[config.mk]
export PLATFORM = asap7
export DESIGN_NAME = vga_text_vram_arbiter
export DESIGN_NICKNAME = d
export VERILOG_FILES = /design/src/rtl/vga_text_pkg.sv /design/src/rtl/vga_text_addr_gen.sv /design/src/rtl/vga_text_vram_arbiter.sv
export SDC_FILE = /design/constraint.sdc
export NUM_CORES = 1
export LEC_CHECK = 0
export ABC_CLOCK_PERIOD_IN_PS = 310
export BUFFER_PORTS_ARGS = -buffer_cell BUFx2_ASAP7_75t_R
export CAP_MARGIN = 30
export CELL_PAD_IN_SITES_DETAIL_PLACEMENT = 2
export CELL_PAD_IN_SITES_GLOBAL_PLACEMENT = 2
export CORE_MARGIN = 1.5
export CORE_UTILIZATION = 30
export CORNER = BC
export CTS_BUF_LIST = BUFx8_ASAP7_75t_R
export DETAILED_ROUTE_END_ITERATION = 8
export PLACE_DENSITY_LB_ADDON = 0.12
export SKIP_LAST_GASP = 1
export SYNTH_ARGS = -nofsm -noshare
export SYNTH_HDL_FRONTEND = slang
export SYNTH_SLANG_ARGS = --single-unit
[constraint.sdc]
# times in ps, capacitances in fF
create_clock -name i_clk -period 310 [get_ports i_clk]
set_input_delay 46.5 -clock i_clk [delete_from_list [all_inputs] [get_ports i_clk]]
set_output_delay 46.5 -clock i_clk [all_outputs]
set_load 3 [all_outputs]
[src/rtl/vga_text_pkg.sv]
// Shared constants and types for the VGA text-mode blocks.
package vga_text_pkg;

    localparam int          VT_COLS       = 80;     // character columns per row
    localparam int          VT_ROWS       = 30;     // character rows per screen
    localparam int          VT_AW         = 12;     // VRAM address width
    localparam int          CELL_W        = 8;      // pixels per cell, horizontal
    localparam int          CELL_H        = 16;     // pixels per cell, vertical
    localparam logic [7:0]  VT_CLEAR_CHAR = 8'h20;  // blank (space)

    typedef enum logic {
        IDLE  = 1'b0,
        CLEAR = 1'b1
    } arb_state_e;

endpackage

[src/rtl/vga_text_addr_gen.sv]
// Maps a pixel coordinate to its character-cell address: (y/CELL_H)*COLS + x/CELL_W.
// Purely combinational so the cursor/overlay blocks can reuse it.
module vga_text_addr_gen
    import vga_text_pkg::*;
#(
    parameter int COLS = VT_COLS,
    parameter int AW   = VT_AW
) (
    input  logic [9:0]    i_x,
    input  logic [8:0]    i_y,
    output logic [AW-1:0] o_addr
);

    localparam int XS = $clog2(CELL_W);
    localparam int YS = $clog2(CELL_H);

    logic [31:0] w_col;
    logic [31:0] w_row;

    assign w_col  = 32'(i_x) >> XS;
    assign w_row  = 32'(i_y) >> YS;
    // COLS is a constant, so this is a constant-coefficient multiply; the
    // result fits AW bits for every on-screen coordinate.
    assign o_addr = AW'(w_row * 32'(COLS) + w_col);

endmodule

[src/rtl/vga_text_vram_arbiter.sv]
// Single-port text VRAM arbiter: the display fetch owns one cycle per
// 8-pixel cell, the host port and the screen-clear engine share the rest.
module vga_text_vram_arbiter
    import vga_text_pkg::*;
#(
    parameter int         COLS       = VT_COLS,
    parameter int         ROWS       = VT_ROWS,
    parameter int         AW         = VT_AW,
    parameter logic [7:0] CLEAR_CHAR = VT_CLEAR_CHAR
) (
    input  logic          i_clk,
    input  logic          i_rst,          // async, active low
    // lookahead fetch coordinates from the timing generator
    input  logic          i_fetch_on,
    input  logic [9:0]    i_fetch_x,
    input  logic [8:0]    i_fetch_y,
    // host request/response
    input  logic          i_req_valid,
    output logic          o_req_ready,
    input  logic          i_req_we,
    input  logic [AW-1:0] i_req_addr,
    input  logic [7:0]    i_req_wdata,
    output logic          o_rsp_valid,
    output logic [7:0]    o_rsp_rdata,
    // clear engine
    input  logic          i_clear_start,
    output logic          o_clear_busy,
    // VRAM port
    output logic          o_mem_en,
    output logic          o_mem_we,
    output logic [AW-1:0] o_mem_addr,
    output logic [7:0]    o_mem_wdata,
    input  logic [7:0]    i_mem_rdata,
    // glyph stage
    output logic [7:0]    o_char_code,
    output logic          o_char_valid
);

    localparam int            CELLS     = COLS * ROWS;
    localparam logic [AW-1:0] LAST_CELL = AW'(CELLS - 1);

    arb_state_e    r_state;
    logic [AW-1:0] r_cnt;
    logic          r_busy;
    logic          r_slot_d;
    logic          r_char_valid;
    logic [7:0]    r_char_code;
    logic          r_rsp_valid;

    logic          w_slot;
    logic          w_ready;
    logic          w_accept;
    logic [AW-1:0] w_fetch_addr;

    vga_text_addr_gen #(
        .COLS (COLS),
        .AW   (AW)
    ) u_addr_gen (
        .i_x    (i_fetch_x),
        .i_y    (i_fetch_y),
        .o_addr (w_fetch_addr)
    );

    // First pixel of a visible cell: the display owns the RAM this cycle.
    assign w_slot   = i_fetch_on && (i_fetch_x[2:0] == 3'd0);
    // Ready does not look at valid; clear_start beats a same-cycle request.
    assign w_ready  = i_rst && (r_state == IDLE) && !w_slot && !i_clear_start;
    assign w_accept = i_req_valid && w_ready;

    assign o_req_ready  = w_ready;
    assign o_clear_busy = r_busy;
    assign o_char_code  = r_char_code;
    assign o_char_valid = r_char_valid;
    assign o_rsp_valid  = r_rsp_valid;
    // RAM data arrives one cycle after the accept, together with rsp_valid.
    assign o_rsp_rdata  = r_rsp_valid ? i_mem_rdata : 8'h00;

    // Memory-port mux: display slot, then clear engine, then host.
    always_comb begin
        o_mem_en    = 1'b0;
        o_mem_we    = 1'b0;
        o_mem_addr  = '0;
        o_mem_wdata = 8'h00;
        if (!i_rst) begin
            o_mem_en = 1'b0;
        end else if (w_slot) begin
            o_mem_en   = 1'b1;
            o_mem_addr = w_fetch_addr;
        end else if (r_state == CLEAR) begin
            o_mem_en    = 1'b1;
            o_mem_we    = 1'b1;
            o_mem_addr  = r_cnt;
            o_mem_wdata = CLEAR_CHAR;
        end else if (w_accept) begin
            o_mem_en    = 1'b1;
            o_mem_we    = i_req_we;
            o_mem_addr  = i_req_addr;
            o_mem_wdata = i_req_wdata;
        end
    end

    // Arbitration FSM and clear counter; busy is registered with the state.
    always_ff @(posedge i_clk or negedge i_rst) begin
        if (!i_rst) begin
            r_state <= IDLE;
            r_cnt   <= '0;
            r_busy  <= 1'b0;
        end else begin
            case (r_state)
                IDLE: begin
                    if (i_clear_start) begin
                        r_state <= CLEAR;
                        r_cnt   <= '0;
                        r_busy  <= 1'b1;
                    end
                end
                CLEAR: begin
                    // A display slot steals the cycle; the counter just waits.
                    // clear_start is ignored here, so no restart.
                    if (!w_slot) begin
                        if (r_cnt == LAST_CELL) begin
                            r_state <= IDLE;
                            r_cnt   <= '0;
                            r_busy  <= 1'b0;
                        end else begin
                            r_cnt <= r_cnt + AW'(1);
                        end
                    end
                end
                default: begin
                    r_state <= IDLE;
                    r_busy  <= 1'b0;
                end
            endcase
        end
    end

    // Display return path: capture RAM data the cycle after a slot.
    always_ff @(posedge i_clk or negedge i_rst) begin
        if (!i_rst) begin
            r_slot_d     <= 1'b0;
            r_char_valid <= 1'b0;
            r_char_code  <= 8'h00;
        end else begin
            r_slot_d     <= w_slot;
            r_char_valid <= r_slot_d;
            if (r_slot_d) begin
                r_char_code <= i_mem_rdata;
            end
        end
    end

    // Host read response flag; reset drops any read still in flight.
    always_ff @(posedge i_clk or negedge i_rst) begin
        if (!i_rst) begin
            r_rsp_valid <= 1'b0;
        end else begin
            r_rsp_valid <= w_accept && !i_req_we;
        end
    end

endmodule

* After elaboration in Yosys (flattened, before gate mapping)
Cells that the tools add are included.
W data, S select, Z words.
** Storage, ports and cells
- Latch bits :: 0
- Bits in registers :: 25
- Memories :: 0
- Output and inout bits :: 42
- Bits in read-only memories :: 0
- RAM bits :: 0
- Word-level logic and storage cells :: 56
- Input bits :: 53
** Cells by class
- Multiply operators :: 1
- Bitwise logic cells :: 1
- Muxes and demuxes :: 29
- Shifts and indexed selects :: 0
- Reduce and logical (&&, ||, !) cells :: 12
- Divide/modulo/power cells :: 0
- Equal/unequal tests :: 4
- Add/sub/neg operators :: 2
- $lt $le $gt $ge :: 0
** Operators by type and width (number)
- $mux W12 :: 7
- $mux W8 :: 5
- $pmux W12 S2 :: 1
- $mux W1 :: 14
- $add A12 B1 Y12 const B :: 1
- $add A12 B7 Y12 :: 1
- $eq A12 B12 Y1 const B :: 1
- $mul A5 B3 Y8 const B :: 1
- $logic_and A1 B1 Y1 :: 6
- $ne A2 B2 Y1 const B :: 2
- $pmux W1 S2 :: 2
- $logic_not A1 Y1 :: 3
- $logic_not A3 Y1 :: 1
- $reduce_and A3 Y1 :: 1
- $ne A2 B1 Y1 const B :: 1
- $reduce_and A2 Y1 :: 1
- $not A1 Y1 :: 1

* Logic depth before layout (Yosys ltp)
Gate-level depths: netlist of the first run.
- Depth in word-level cells :: 10
- Mapped depth :: 8
- Mapped depth without buffers :: 8

* Cells and area by module
From an unflattened synthesis of the first run, not the netlist that was laid out.
** Second synthesis, totals
- Cell total of the unflattened synthesis :: 253
- Area total of the unflattened synthesis :: 32.018 µm²
** Modules (own cells, without submodules)
- vga_text_vram_arbiter :: cells an instance 214, sequential area each 9.477 µm², instances 1, area an instance 27.060 µm²
- vga_text_addr_gen :: cells an instance 39, sequential area each 0.000 µm², instances 1, area an instance 4.957 µm²

* Worst setup path before layout of the first run
No wires, ideal clock.
- Path kind :: input -> output
- Start :: input i_fetch_y[6]
- End :: output o_mem_addr[10]
- Stages on the path :: 8
- Setup slack :: 22.0 ps
- Path buffers :: 0
- Data required time :: 263.5 ps
- Arrival :: 241.5 ps
- Cell sequence :: AND2x2 > FAx1 > OR2x2 > FAx1 > NAND2x1 > FAx1 > AO22x1 > AO32x1
** Between the ends
- Cells in the longest elaborated chain, start to end :: 4
** RTL lines
- start, declared :: line vga_text_vram_arbiter.sv:16 : input logic [8:0] i_fetch_y,
- $mul A5 B3 Y8 :: line vga_text_addr_gen.sv:24 : assign o_addr = AW'(w_row * 32'(COLS) + w_col);
- $add A12 B7 Y12 :: line vga_text_addr_gen.sv:24
- $mux W12 :: line vga_text_vram_arbiter.sv:86 : end else if (w_slot) begin
- $mux W12 :: line vga_text_vram_arbiter.sv:84 : if (!i_rst) begin
- end, declared :: line vga_text_vram_arbiter.sv:31 : output logic [AW-1:0] o_mem_addr,
Every way passes these cells.

* Worst setup path in the final report of the first run
Same ends and word-level chain as after synthesis.

==> summary.md, run 1 <==
| Metric | Value |
|---|---|
| Status | `finished with violations` |
| Failing checks | `negative setup slack` |
| # rows | `35` |
| Die area | `158.5 sq um` |
| CP Class | `in -> out` |
| Tightest Hold Check Type | `in -> reg` |
| Crit. Startpoint | `i_fetch_y[6]` |
| WP data required | `264 ps` |
| Area leader, netlist | `DFFASRHQNx1` |
| Worst setup path endpoint | `o_mem_addr[10]` |
| Critical path capture point type | `output port` |
| CTS tree | `built` |
| Final Max Slew Viols | `0` |
| Synth area leaders | `DFFASRHQNx1 34%, AND2x2 10%, AO21x1 7.0%` |
| First-pass GRT wire length | `1.329 mm` |
| Clk sink count | `25` |
| PwrDens | `12460 nW/um^2` |
| Area added between synthesis and finish | `40.46%` |
| Worst r2r dst | `r_cnt[6]$_DFFE_PN0P_` |
| FF+latch count, synth | `25` |
| Global route total overflow | `0` |
| Via/cell ratio | `6.022` |
| Diode count | `0` |
| Cell area after synthesis | `27.60 sq um` |
| Critical path's most frequent cell | `FAx1` |
| Reg2reg start | `r_state$_DFF_PN0_` |
| Vias in the first global route | `2625` |
| Register cell area after layout | `9.477 sq um` |
| Worst reg-to-reg setup slack | `86 ps` |
| Syn_area_per_cell | `0.1272 sq um` |
| Most frequent cells in the layout | `87 x BUFx2, 35 x INVx1, 31 x AND2x2` |
| Fin area | `38.77 sq um` |
| Final WL | `851 microns` |
| Yosys top cell area share | `0.3434` |
| Setup violations, final | `1` |
| Final-layout fill cell count | `641` |
| CP Cell Sequence | `BUFx12f, AND2x4, FAx1, OR2x2, FAx1, NAND2x1, FAx1, AO22x1, AO32x1, BUFx3` |
| Post-route setup TNS | `-5.831 ps` |
| Synth unique cells | `34` |
| Ys Warns | `1` |
| Leading cell type in the layout, fill and taps excluded | `BUFx2` |
| CP max stage delay | `46 ps` |
| DRT iter0 DRCs | `64` |
| WHS | `22.70 ps` |
| Final worst slack | `-5.831 ps` |
| Largest net degree at the start of global routing | `22` |
| Ys async rst share | `1.000` |
| H-tree levels | `1` |
| Maximum vdd ir drop | `2.979 mV` |
| Maxcap violations | `0` |
| Placer Congestion | `0.5441` |
| Post-route clock period utilization | `1.019` |
| Core area | `90.32 sq um` |
| DRC | `0` |
| Die width | `12.59 microns` |
| Starting Density | `0.3056` |
| Part of the Yosys area used for sequential elements | `0.3434` |
| R2r worst-path depth | `6` |
| ANT nets after route | `0` |
| Longest Clk Path Bufs | `2` |
| Total track usage | `0.06365` |
| Top_reg_cell synth | `DFFASRHQNx1` |
| Startpoint types | `primary input` |
| Root buf cell | `BUFx8` |
| Nets | `399` |
| Share of layout cells above drive strength 1 | `0.4882` |
| Ports | `95` |
| Hold Fails Final Rpt | `0` |
| Total CTS buffers | `3` |
| Vias | `2469` |
| DP Area | `37.50 sq um` |
| Worst EP arrival | `269 ps` |
| RSZ-0062 raised after global routing | `yes` |
| Die height | `12.59 microns` |
| P_leak | `0.02173 uW` |
| Clk slew on worst S/H paths | `17 ps` |
| Final worst path period need | `315.8 ps` |
| FMAX | `3166 MHz` |
| Post-Synthesis Cells | `217` |
| Skew-Pair Late Insertion Delay | `36 ps` |
| Worst slew margin | `0.8206` |
| Measured slew at the worst slew-check pin | `57.41 ps` |
| Critical-path top delay cell | `FAx1` |
| Hold buffer count at CTS | `0` |
| DP HPWL | `720.2 microns` |
| Multi-input gate area | `15.92 sq um` |
| Worst clock skew | `3.149 ps` |
| DR pass1 iterations | `4` |
| I/O Buffers | `90` |
| WL/cell | `2.076 microns` |
| Crit Path Max Fanout | `2` |
## stage by stage
stage          std cells  worst slack [ps]  total power, uW  utilization
2_1_floorplan        241             22.03            327.5            -
3_3_place_gp         403            -5.295            391.7       0.4152
3_5_place_dp         403            -8.540            394.0       0.4152
4_1_cts              409            0.9273            485.9       0.4266
5_1_grt              410            -14.70            502.3       0.4292
6_report             410            -5.831            483.0       0.4292
## repair_timing
item,in CTS,in global routing
resized for setup,8,2
setup buffers,2,1
endpoints found under the setup margin,1,1
pin swaps,7,7
## registers in the layout, indices dropped and copies added (netlist names)
register and cells:
o_char_valid 1, o_rsp_valid 1, r_slot_d 1, o_clear_busy 1, r_cnt 12, o_char_code 8, r_state 1
## worst min-delay path by stage
stage	start	to	slack [ps]	cells past startpoint
finish	i_mem_rdata[1]	o_char_code[1]$_DFFE_PN0P_	23	2
global route	i_mem_rdata[1]	o_char_code[1]$_DFFE_PN0P_	24	2
CTS	i_mem_rdata[2]	o_char_code[2]$_DFFE_PN0P_	24	2
detailed placement	o_clear_busy$_DFFE_PN0P_	o_clear_busy$_DFFE_PN0P_	39	1
global placement	o_clear_busy$_DFFE_PN0P_	o_clear_busy$_DFFE_PN0P_	39	1
floorplan	i_rst	o_char_code[0]$_DFFE_PN0P_	30	0
## synth_stat cells, types with 3 or more instances
master        n
AO32x1       10
AOI21x1       4
OAI21x1       4
BUFx3         3
AND2x2       32
OR2x2         3
OA21x2        3
AND3x1        9
DFFASRHQNx1  25
AO221x1       3
INVx1        35
OR4x1         4
NOR2x1        9
OR3x1         4
BUFx2         5
OA211x2       5
NAND2x1       7
FAx1          5
XOR2x2        5
XNOR2x2       3
AO21x1       22
## report_power, final
group          leakage (uW)  internal [uW]  switching, uW
registers           0.00280            136           33.7
logic                0.0184            125            101
clock network      0.000522           46.1           41.8
total                0.0217            306            177
## worst max-delay path, delay by kind of cell
kind / cells / cell delay [ps]
fa+ha+maj: 3 / 94
compound gates: 2 / 43
buf+inv: 2 / 26
simple gates: 3 / 58
## cells by family (layout without fill, tap and decap cells)
| group | Yosys count | after routing | share of synthesized area |
|---|---|---|---|
| compound gates | 59 | 59 | 0.2430 |
| xor+xnor | 8 | 8 | 0.04649 |
| other cells | 1 | 25 | 0.001585 |
| flops | 25 | 25 | 0.3434 |
| fa+ha+maj | 6 | 6 | 0.04173 |
| simple gates | 74 | 74 | 0.2435 |
| buf+inv | 44 | 143 | 0.08030 |
## cell type report
class,instances,area share
tie cells,25,0.02821
multi-input cells,147,0.4107
clock inverters,1,0.002256
clock buffers,3,0.01354
flip-flops and latches,25,0.2445
repair buffers,103,0.2072
well taps,70,0.05265
inverters,36,0.04099
## metal layers
metal | wire (microns) | vias to the layer above | global-route usage | part of all wire
M7 | 0 | - | 0 | 0
M6 | 0 | 0 | 0 | 0
M5 | 71 | 0 | 0.03511 | 0.083
M4 | 54 | 53 | 0.02161 | 0.063
M3 | 418 | 125 | 0.1326 | 0.49
M2 | 306 | 1343 | 0.1213 | 0.36
M1 | - | 948 | - | -
(Power assumes the default switching activity.)
==> run 2: changes to the inputs <==
--- a/config.mk
+++ b/config.mk
@@ -5,7 +5,8 @@
 export SDC_FILE = /design/constraint.sdc
 export NUM_CORES = 1
 export LEC_CHECK = 0
-export ABC_CLOCK_PERIOD_IN_PS = 310
+export ABC_AREA = 1
+export ABC_CLOCK_PERIOD_IN_PS = 300
 export BUFFER_PORTS_ARGS = -buffer_cell BUFx2_ASAP7_75t_R
 export CAP_MARGIN = 30
 export CELL_PAD_IN_SITES_DETAIL_PLACEMENT = 2
==> constraint.sdc (replaced) <==
# times in ps, capacitances in fF
create_clock -name i_clk -period 300 [get_ports i_clk]
set_input_delay 45 -clock i_clk [delete_from_list [all_inputs] [get_ports i_clk]]
set_output_delay 45 -clock i_clk [all_outputs]
set_load 3 [all_outputs]
==> run 2 against run 1 <==
  * The run still ends with negative setup slack unresolved
  * Wire length shrank 7.1%
  * Via count shrank 2.5%
  * Clock skew shrank 0.061 ps
  * Power grew 15%
  * First-iteration DRC count shrank 3.1%
  * Area after synthesis grew 3.1%
  * Final area grew 2.3%
  * Flip-flop and latch count is the same
  * Synthesized cell count grew 3.7%
  * Global-route usage shrank 0.53 points
  * Register-to-register slack gained 12 ps
  * Core utilization grew 0.25 points
  * Critical path type unchanged
==> summary.md, run 2 <==
| Metric | Value |
|---|---|
| Skew-Pair Late Insertion Delay | `37 ps` |
| Setup violations, final | `2` |
| Worst r2r dst | `r_cnt[11]$_DFFE_PN0P_` |
| Max reg flops | `12` |
| Yosys top cell area share | `0.3332` |
| Syn_area_per_cell | `0.1264 sq um` |
| Design Power | `557.2 uW` |
| Vias | `2407` |
| Global route total overflow | `0` |
| Total track usage | `0.05831` |
| Worst clock skew | `3.088 ps` |
| Diode count | `0` |
| CP Cell Sequence | `BUFx6f, AND2x4, FAx1, INVx1, NAND2x1, FAx1, AND3x1, INVx2, FAx1, AO22x1, AO22x1, BUFx3` |
| WP data required | `255 ps` |
| Final worst path period need | `315.4 ps` |
| Maxcap violations | `0` |
| Die height | `12.74 microns` |
| Hold Fails Final Rpt | `0` |
| Cell area after synthesis | `28.45 sq um` |
| Pre-CTS setup slack | `-24.39 ps` |
| Worst slew margin | `0.6711` |
| Critical path capture point type | `output port` |
| Hold Crit Depth | `2` |
| Measured slew at the worst slew-check pin | `105.3 ps` |
| Routed M4 length | `45 microns` |
| Nets | `409` |
| Ports | `95` |
| Failing checks | `negative setup slack` |
| Worst path top cell family by delay | `adder cells` |
| DRT iter0 DRCs | `62` |
| FF+latch count, synth | `25` |
| Synth unique cells | `34` |
| Starting Density | `0.3097` |
| Leading cell type in the layout, fill and taps excluded | `BUFx2` |
| FMAX | `3170 MHz` |
| Root buf cell | `BUFx8` |
| DRC | `0` |
| Ys async rst share | `1.000` |
| M3 wire length | `410 microns` |
| I/O Buffers | `90` |
| Fin util | `0.4317` |
| PwrDens | `14050 nW/um^2` |
| Maximum vdd ir drop | `3.475 mV` |
| Worst reg-to-reg setup slack | `98 ps` |
| Die width | `12.74 microns` |
| Via/cell ratio | `5.731` |
| Simple-gate share of the synthesized area | `0.2886` |
| Post-route setup TNS | `-20.97 ps` |
| Status | `finished with violations` |
| Startpoint types | `primary input` |
| ANT nets after route | `0` |
| Final-layout fill cell count | `664` |
| Crit Path Max Fanout | `2` |
| Top reg by flops | `r_cnt` |
| Critical-path top delay cell | `FAx1` |
| Compound-Gate Fraction of Synth Area | `0.2214` |
| Top post-synthesis cells by count | `37 x INVx1, 30 x AND2x2, 25 x DFFASRHQNx1` |
| DRT M2 WL | `271 microns` |
| Post-route clock period utilization | `1.051` |
| Most frequent cell after synthesis | `INVx1` |
| Longest Clk Path Bufs | `2` |
| R2r worst-path depth | `6` |
| Synth area leaders | `DFFASRHQNx1 33%, AND2x2 9.2%, AO21x1 7.4%` |
| Xor/xnor share of the synthesized area | `0.02819` |
| Placer Congestion | `0.5011` |
| Ys Warns | `1` |
| Largest net degree at the start of global routing | `38` |
| Post-Synthesis Cells | `225` |
| Worst EP arrival | `270 ps` |
| Most frequent cells in the layout | `86 x BUFx2, 36 x INVx1, 29 x AND2x2` |
| Core area | `91.85 sq um` |
| P_leak | `0.02159 uW` |
| H-tree levels | `1` |
| Area leader, netlist | `DFFASRHQNx1` |
| Part of the Yosys area used for sequential elements | `0.3332` |
| DR pass1 iterations | `2` |
| Critical path's most frequent cell | `FAx1` |
| Buffers and inverters on the worst path | `4` |
| Number of cells after detailed placement | `414` |
| Total CTS buffers | `3` |
| CP Class | `in -> out` |
| Vias in the first global route | `2532` |
| Worst Hold Launch | `i_mem_rdata[4]` |
| Post-synthesis adder-cell area fraction | `0.03588` |
| Area added between synthesis and finish | `39.41%` |
| Final worst slack | `-15.44 ps` |
| Largest family of logic cells by synthesized area | `simple AND/OR/NAND/NOR gates` |
| WL/cell | `1.883 microns` |
| CTS tree | `built` |
| First-pass GRT wire length | `1.232 mm` |
| Final Max Slew Viols | `0` |
| WHS Endpoint | `o_char_code[4]$_DFFE_PN0P_` |
| # rows | `35` |
| Crit. Startpoint | `i_fetch_y[4]` |
| DP HPWL | `677.8 microns` |
| Clk sink count | `25` |
| Tightest Hold Check Type | `in -> reg` |
| Top_reg_cell synth | `DFFASRHQNx1` |
| CP max stage delay | `40 ps` |
| Hold buffer count at CTS | `0` |
| Final cell count without fillers | `420` |
| RSZ-0062 raised after global routing | `yes` |
| Reg2reg start | `r_state$_DFF_PN0_` |
| Final WL | `791 microns` |
| Clk slew on worst S/H paths | `16 ps` |
| Share of layout cells above drive strength 1 | `0.4771` |
| Die area | `162.2 sq um` |
-- run 2: changes by cell type in the layout (fill, tap and decap cells not counted), sizes merged, moves of 3 or more --
cell / previous run / this run
AO22: 2 / 15
NOR2: 9 / 21
NAND2: 7 / 15
AO32: 10 / 4
INV: 37 / 43
OA211: 5 / 0
OR3: 5 / 0
AND3: 9 / 5
AO21: 22 / 25
AO221: 3 / 0
OR4: 4 / 1
-- run 2: timing repair --
action	4_1_cts	5_1_grt
resized for setup	10	1
endpoints found under the setup margin	2	2
setup buffers	1	1
pin swaps	7	1
cloned	0	0
-- run 2: where the power goes --
part / total, uW / switching [uW] / leakage [uW] / internal (uW)
logic: 278 / 140 / 0.0182 / 138
registers: 186 / 34.0 / 0.00283 / 152
clock network: 93.6 / 45.3 / 0.000538 / 48.3
-- run 2: cell families after synthesis --
logic type,after synthesis
other cells,1
compound gates,58
flops,25
fa+ha+maj,5
simple gates,81
xor+xnor,5
buf+inv,50
-- run 2: worst max-delay path by stage --
| stage | slack (ps) | to | depth (start not counted) |
|---|---|---|---|
| 2_1_floorplan | 13 | o_mem_addr[10] | 10 |
| 3_3_place_gp | -22 | o_mem_addr[10] | 12 |
| 3_5_place_dp | -24 | o_mem_addr[10] | 12 |
| 4_1_cts | -17 | o_mem_addr[10] | 12 |
| 5_1_grt | -24 | o_mem_addr[10] | 12 |
| 6_report | -15 | o_mem_addr[10] | 12 |
-- run 2: layout make-up --
class | instances | area (sq um) | share of cell area
Clock inverter | 1 | 0.1021 | 0.002574
Clock buffer | 3 | 0.5249 | 0.01324
Sequential cell | 25 | 9.477 | 0.2390
Tie cell | 25 | 1.094 | 0.02757
Multi-Input combinational cell | 149 | 16.39 | 0.4132
Inverter | 42 | 1.925 | 0.04853
Tap cell | 70 | 2.041 | 0.05147
Timing Repair Buffer | 105 | 8.106 | 0.2044
-- run 2: worst register-to-register path, stage delays in order (launching register included) --
cell and delay (ps):
DFFASRHQNx1 58, NOR2x2 35, NOR2x2 36, INVx2 20, NAND2x2 20, OAI21x1 15, NOR2x2 8
-- run 2: metal layers --
metal / global-route usage / vias to the layer above / share of wire
M7: 0 / - / 0
M6: 0 / 0 / 0
M5: 0.02474 / 0 / 0.080
M4: 0.02212 / 71 / 0.057
M3: 0.1316 / 115 / 0.52
M2: 0.1037 / 1286 / 0.34
M1: - / 935 / -
-- run 2: metrics by stage --
step / hold slack, ps / area (sq um)
after global placement: 46.49 / 38.55
final: 20.86 / 39.66
after CTS: 20.66 / 39.56
after floorplan: 28.10 / 29.50
after global routing: 19.49 / 39.66
after detailed placement: 47.21 / 38.55
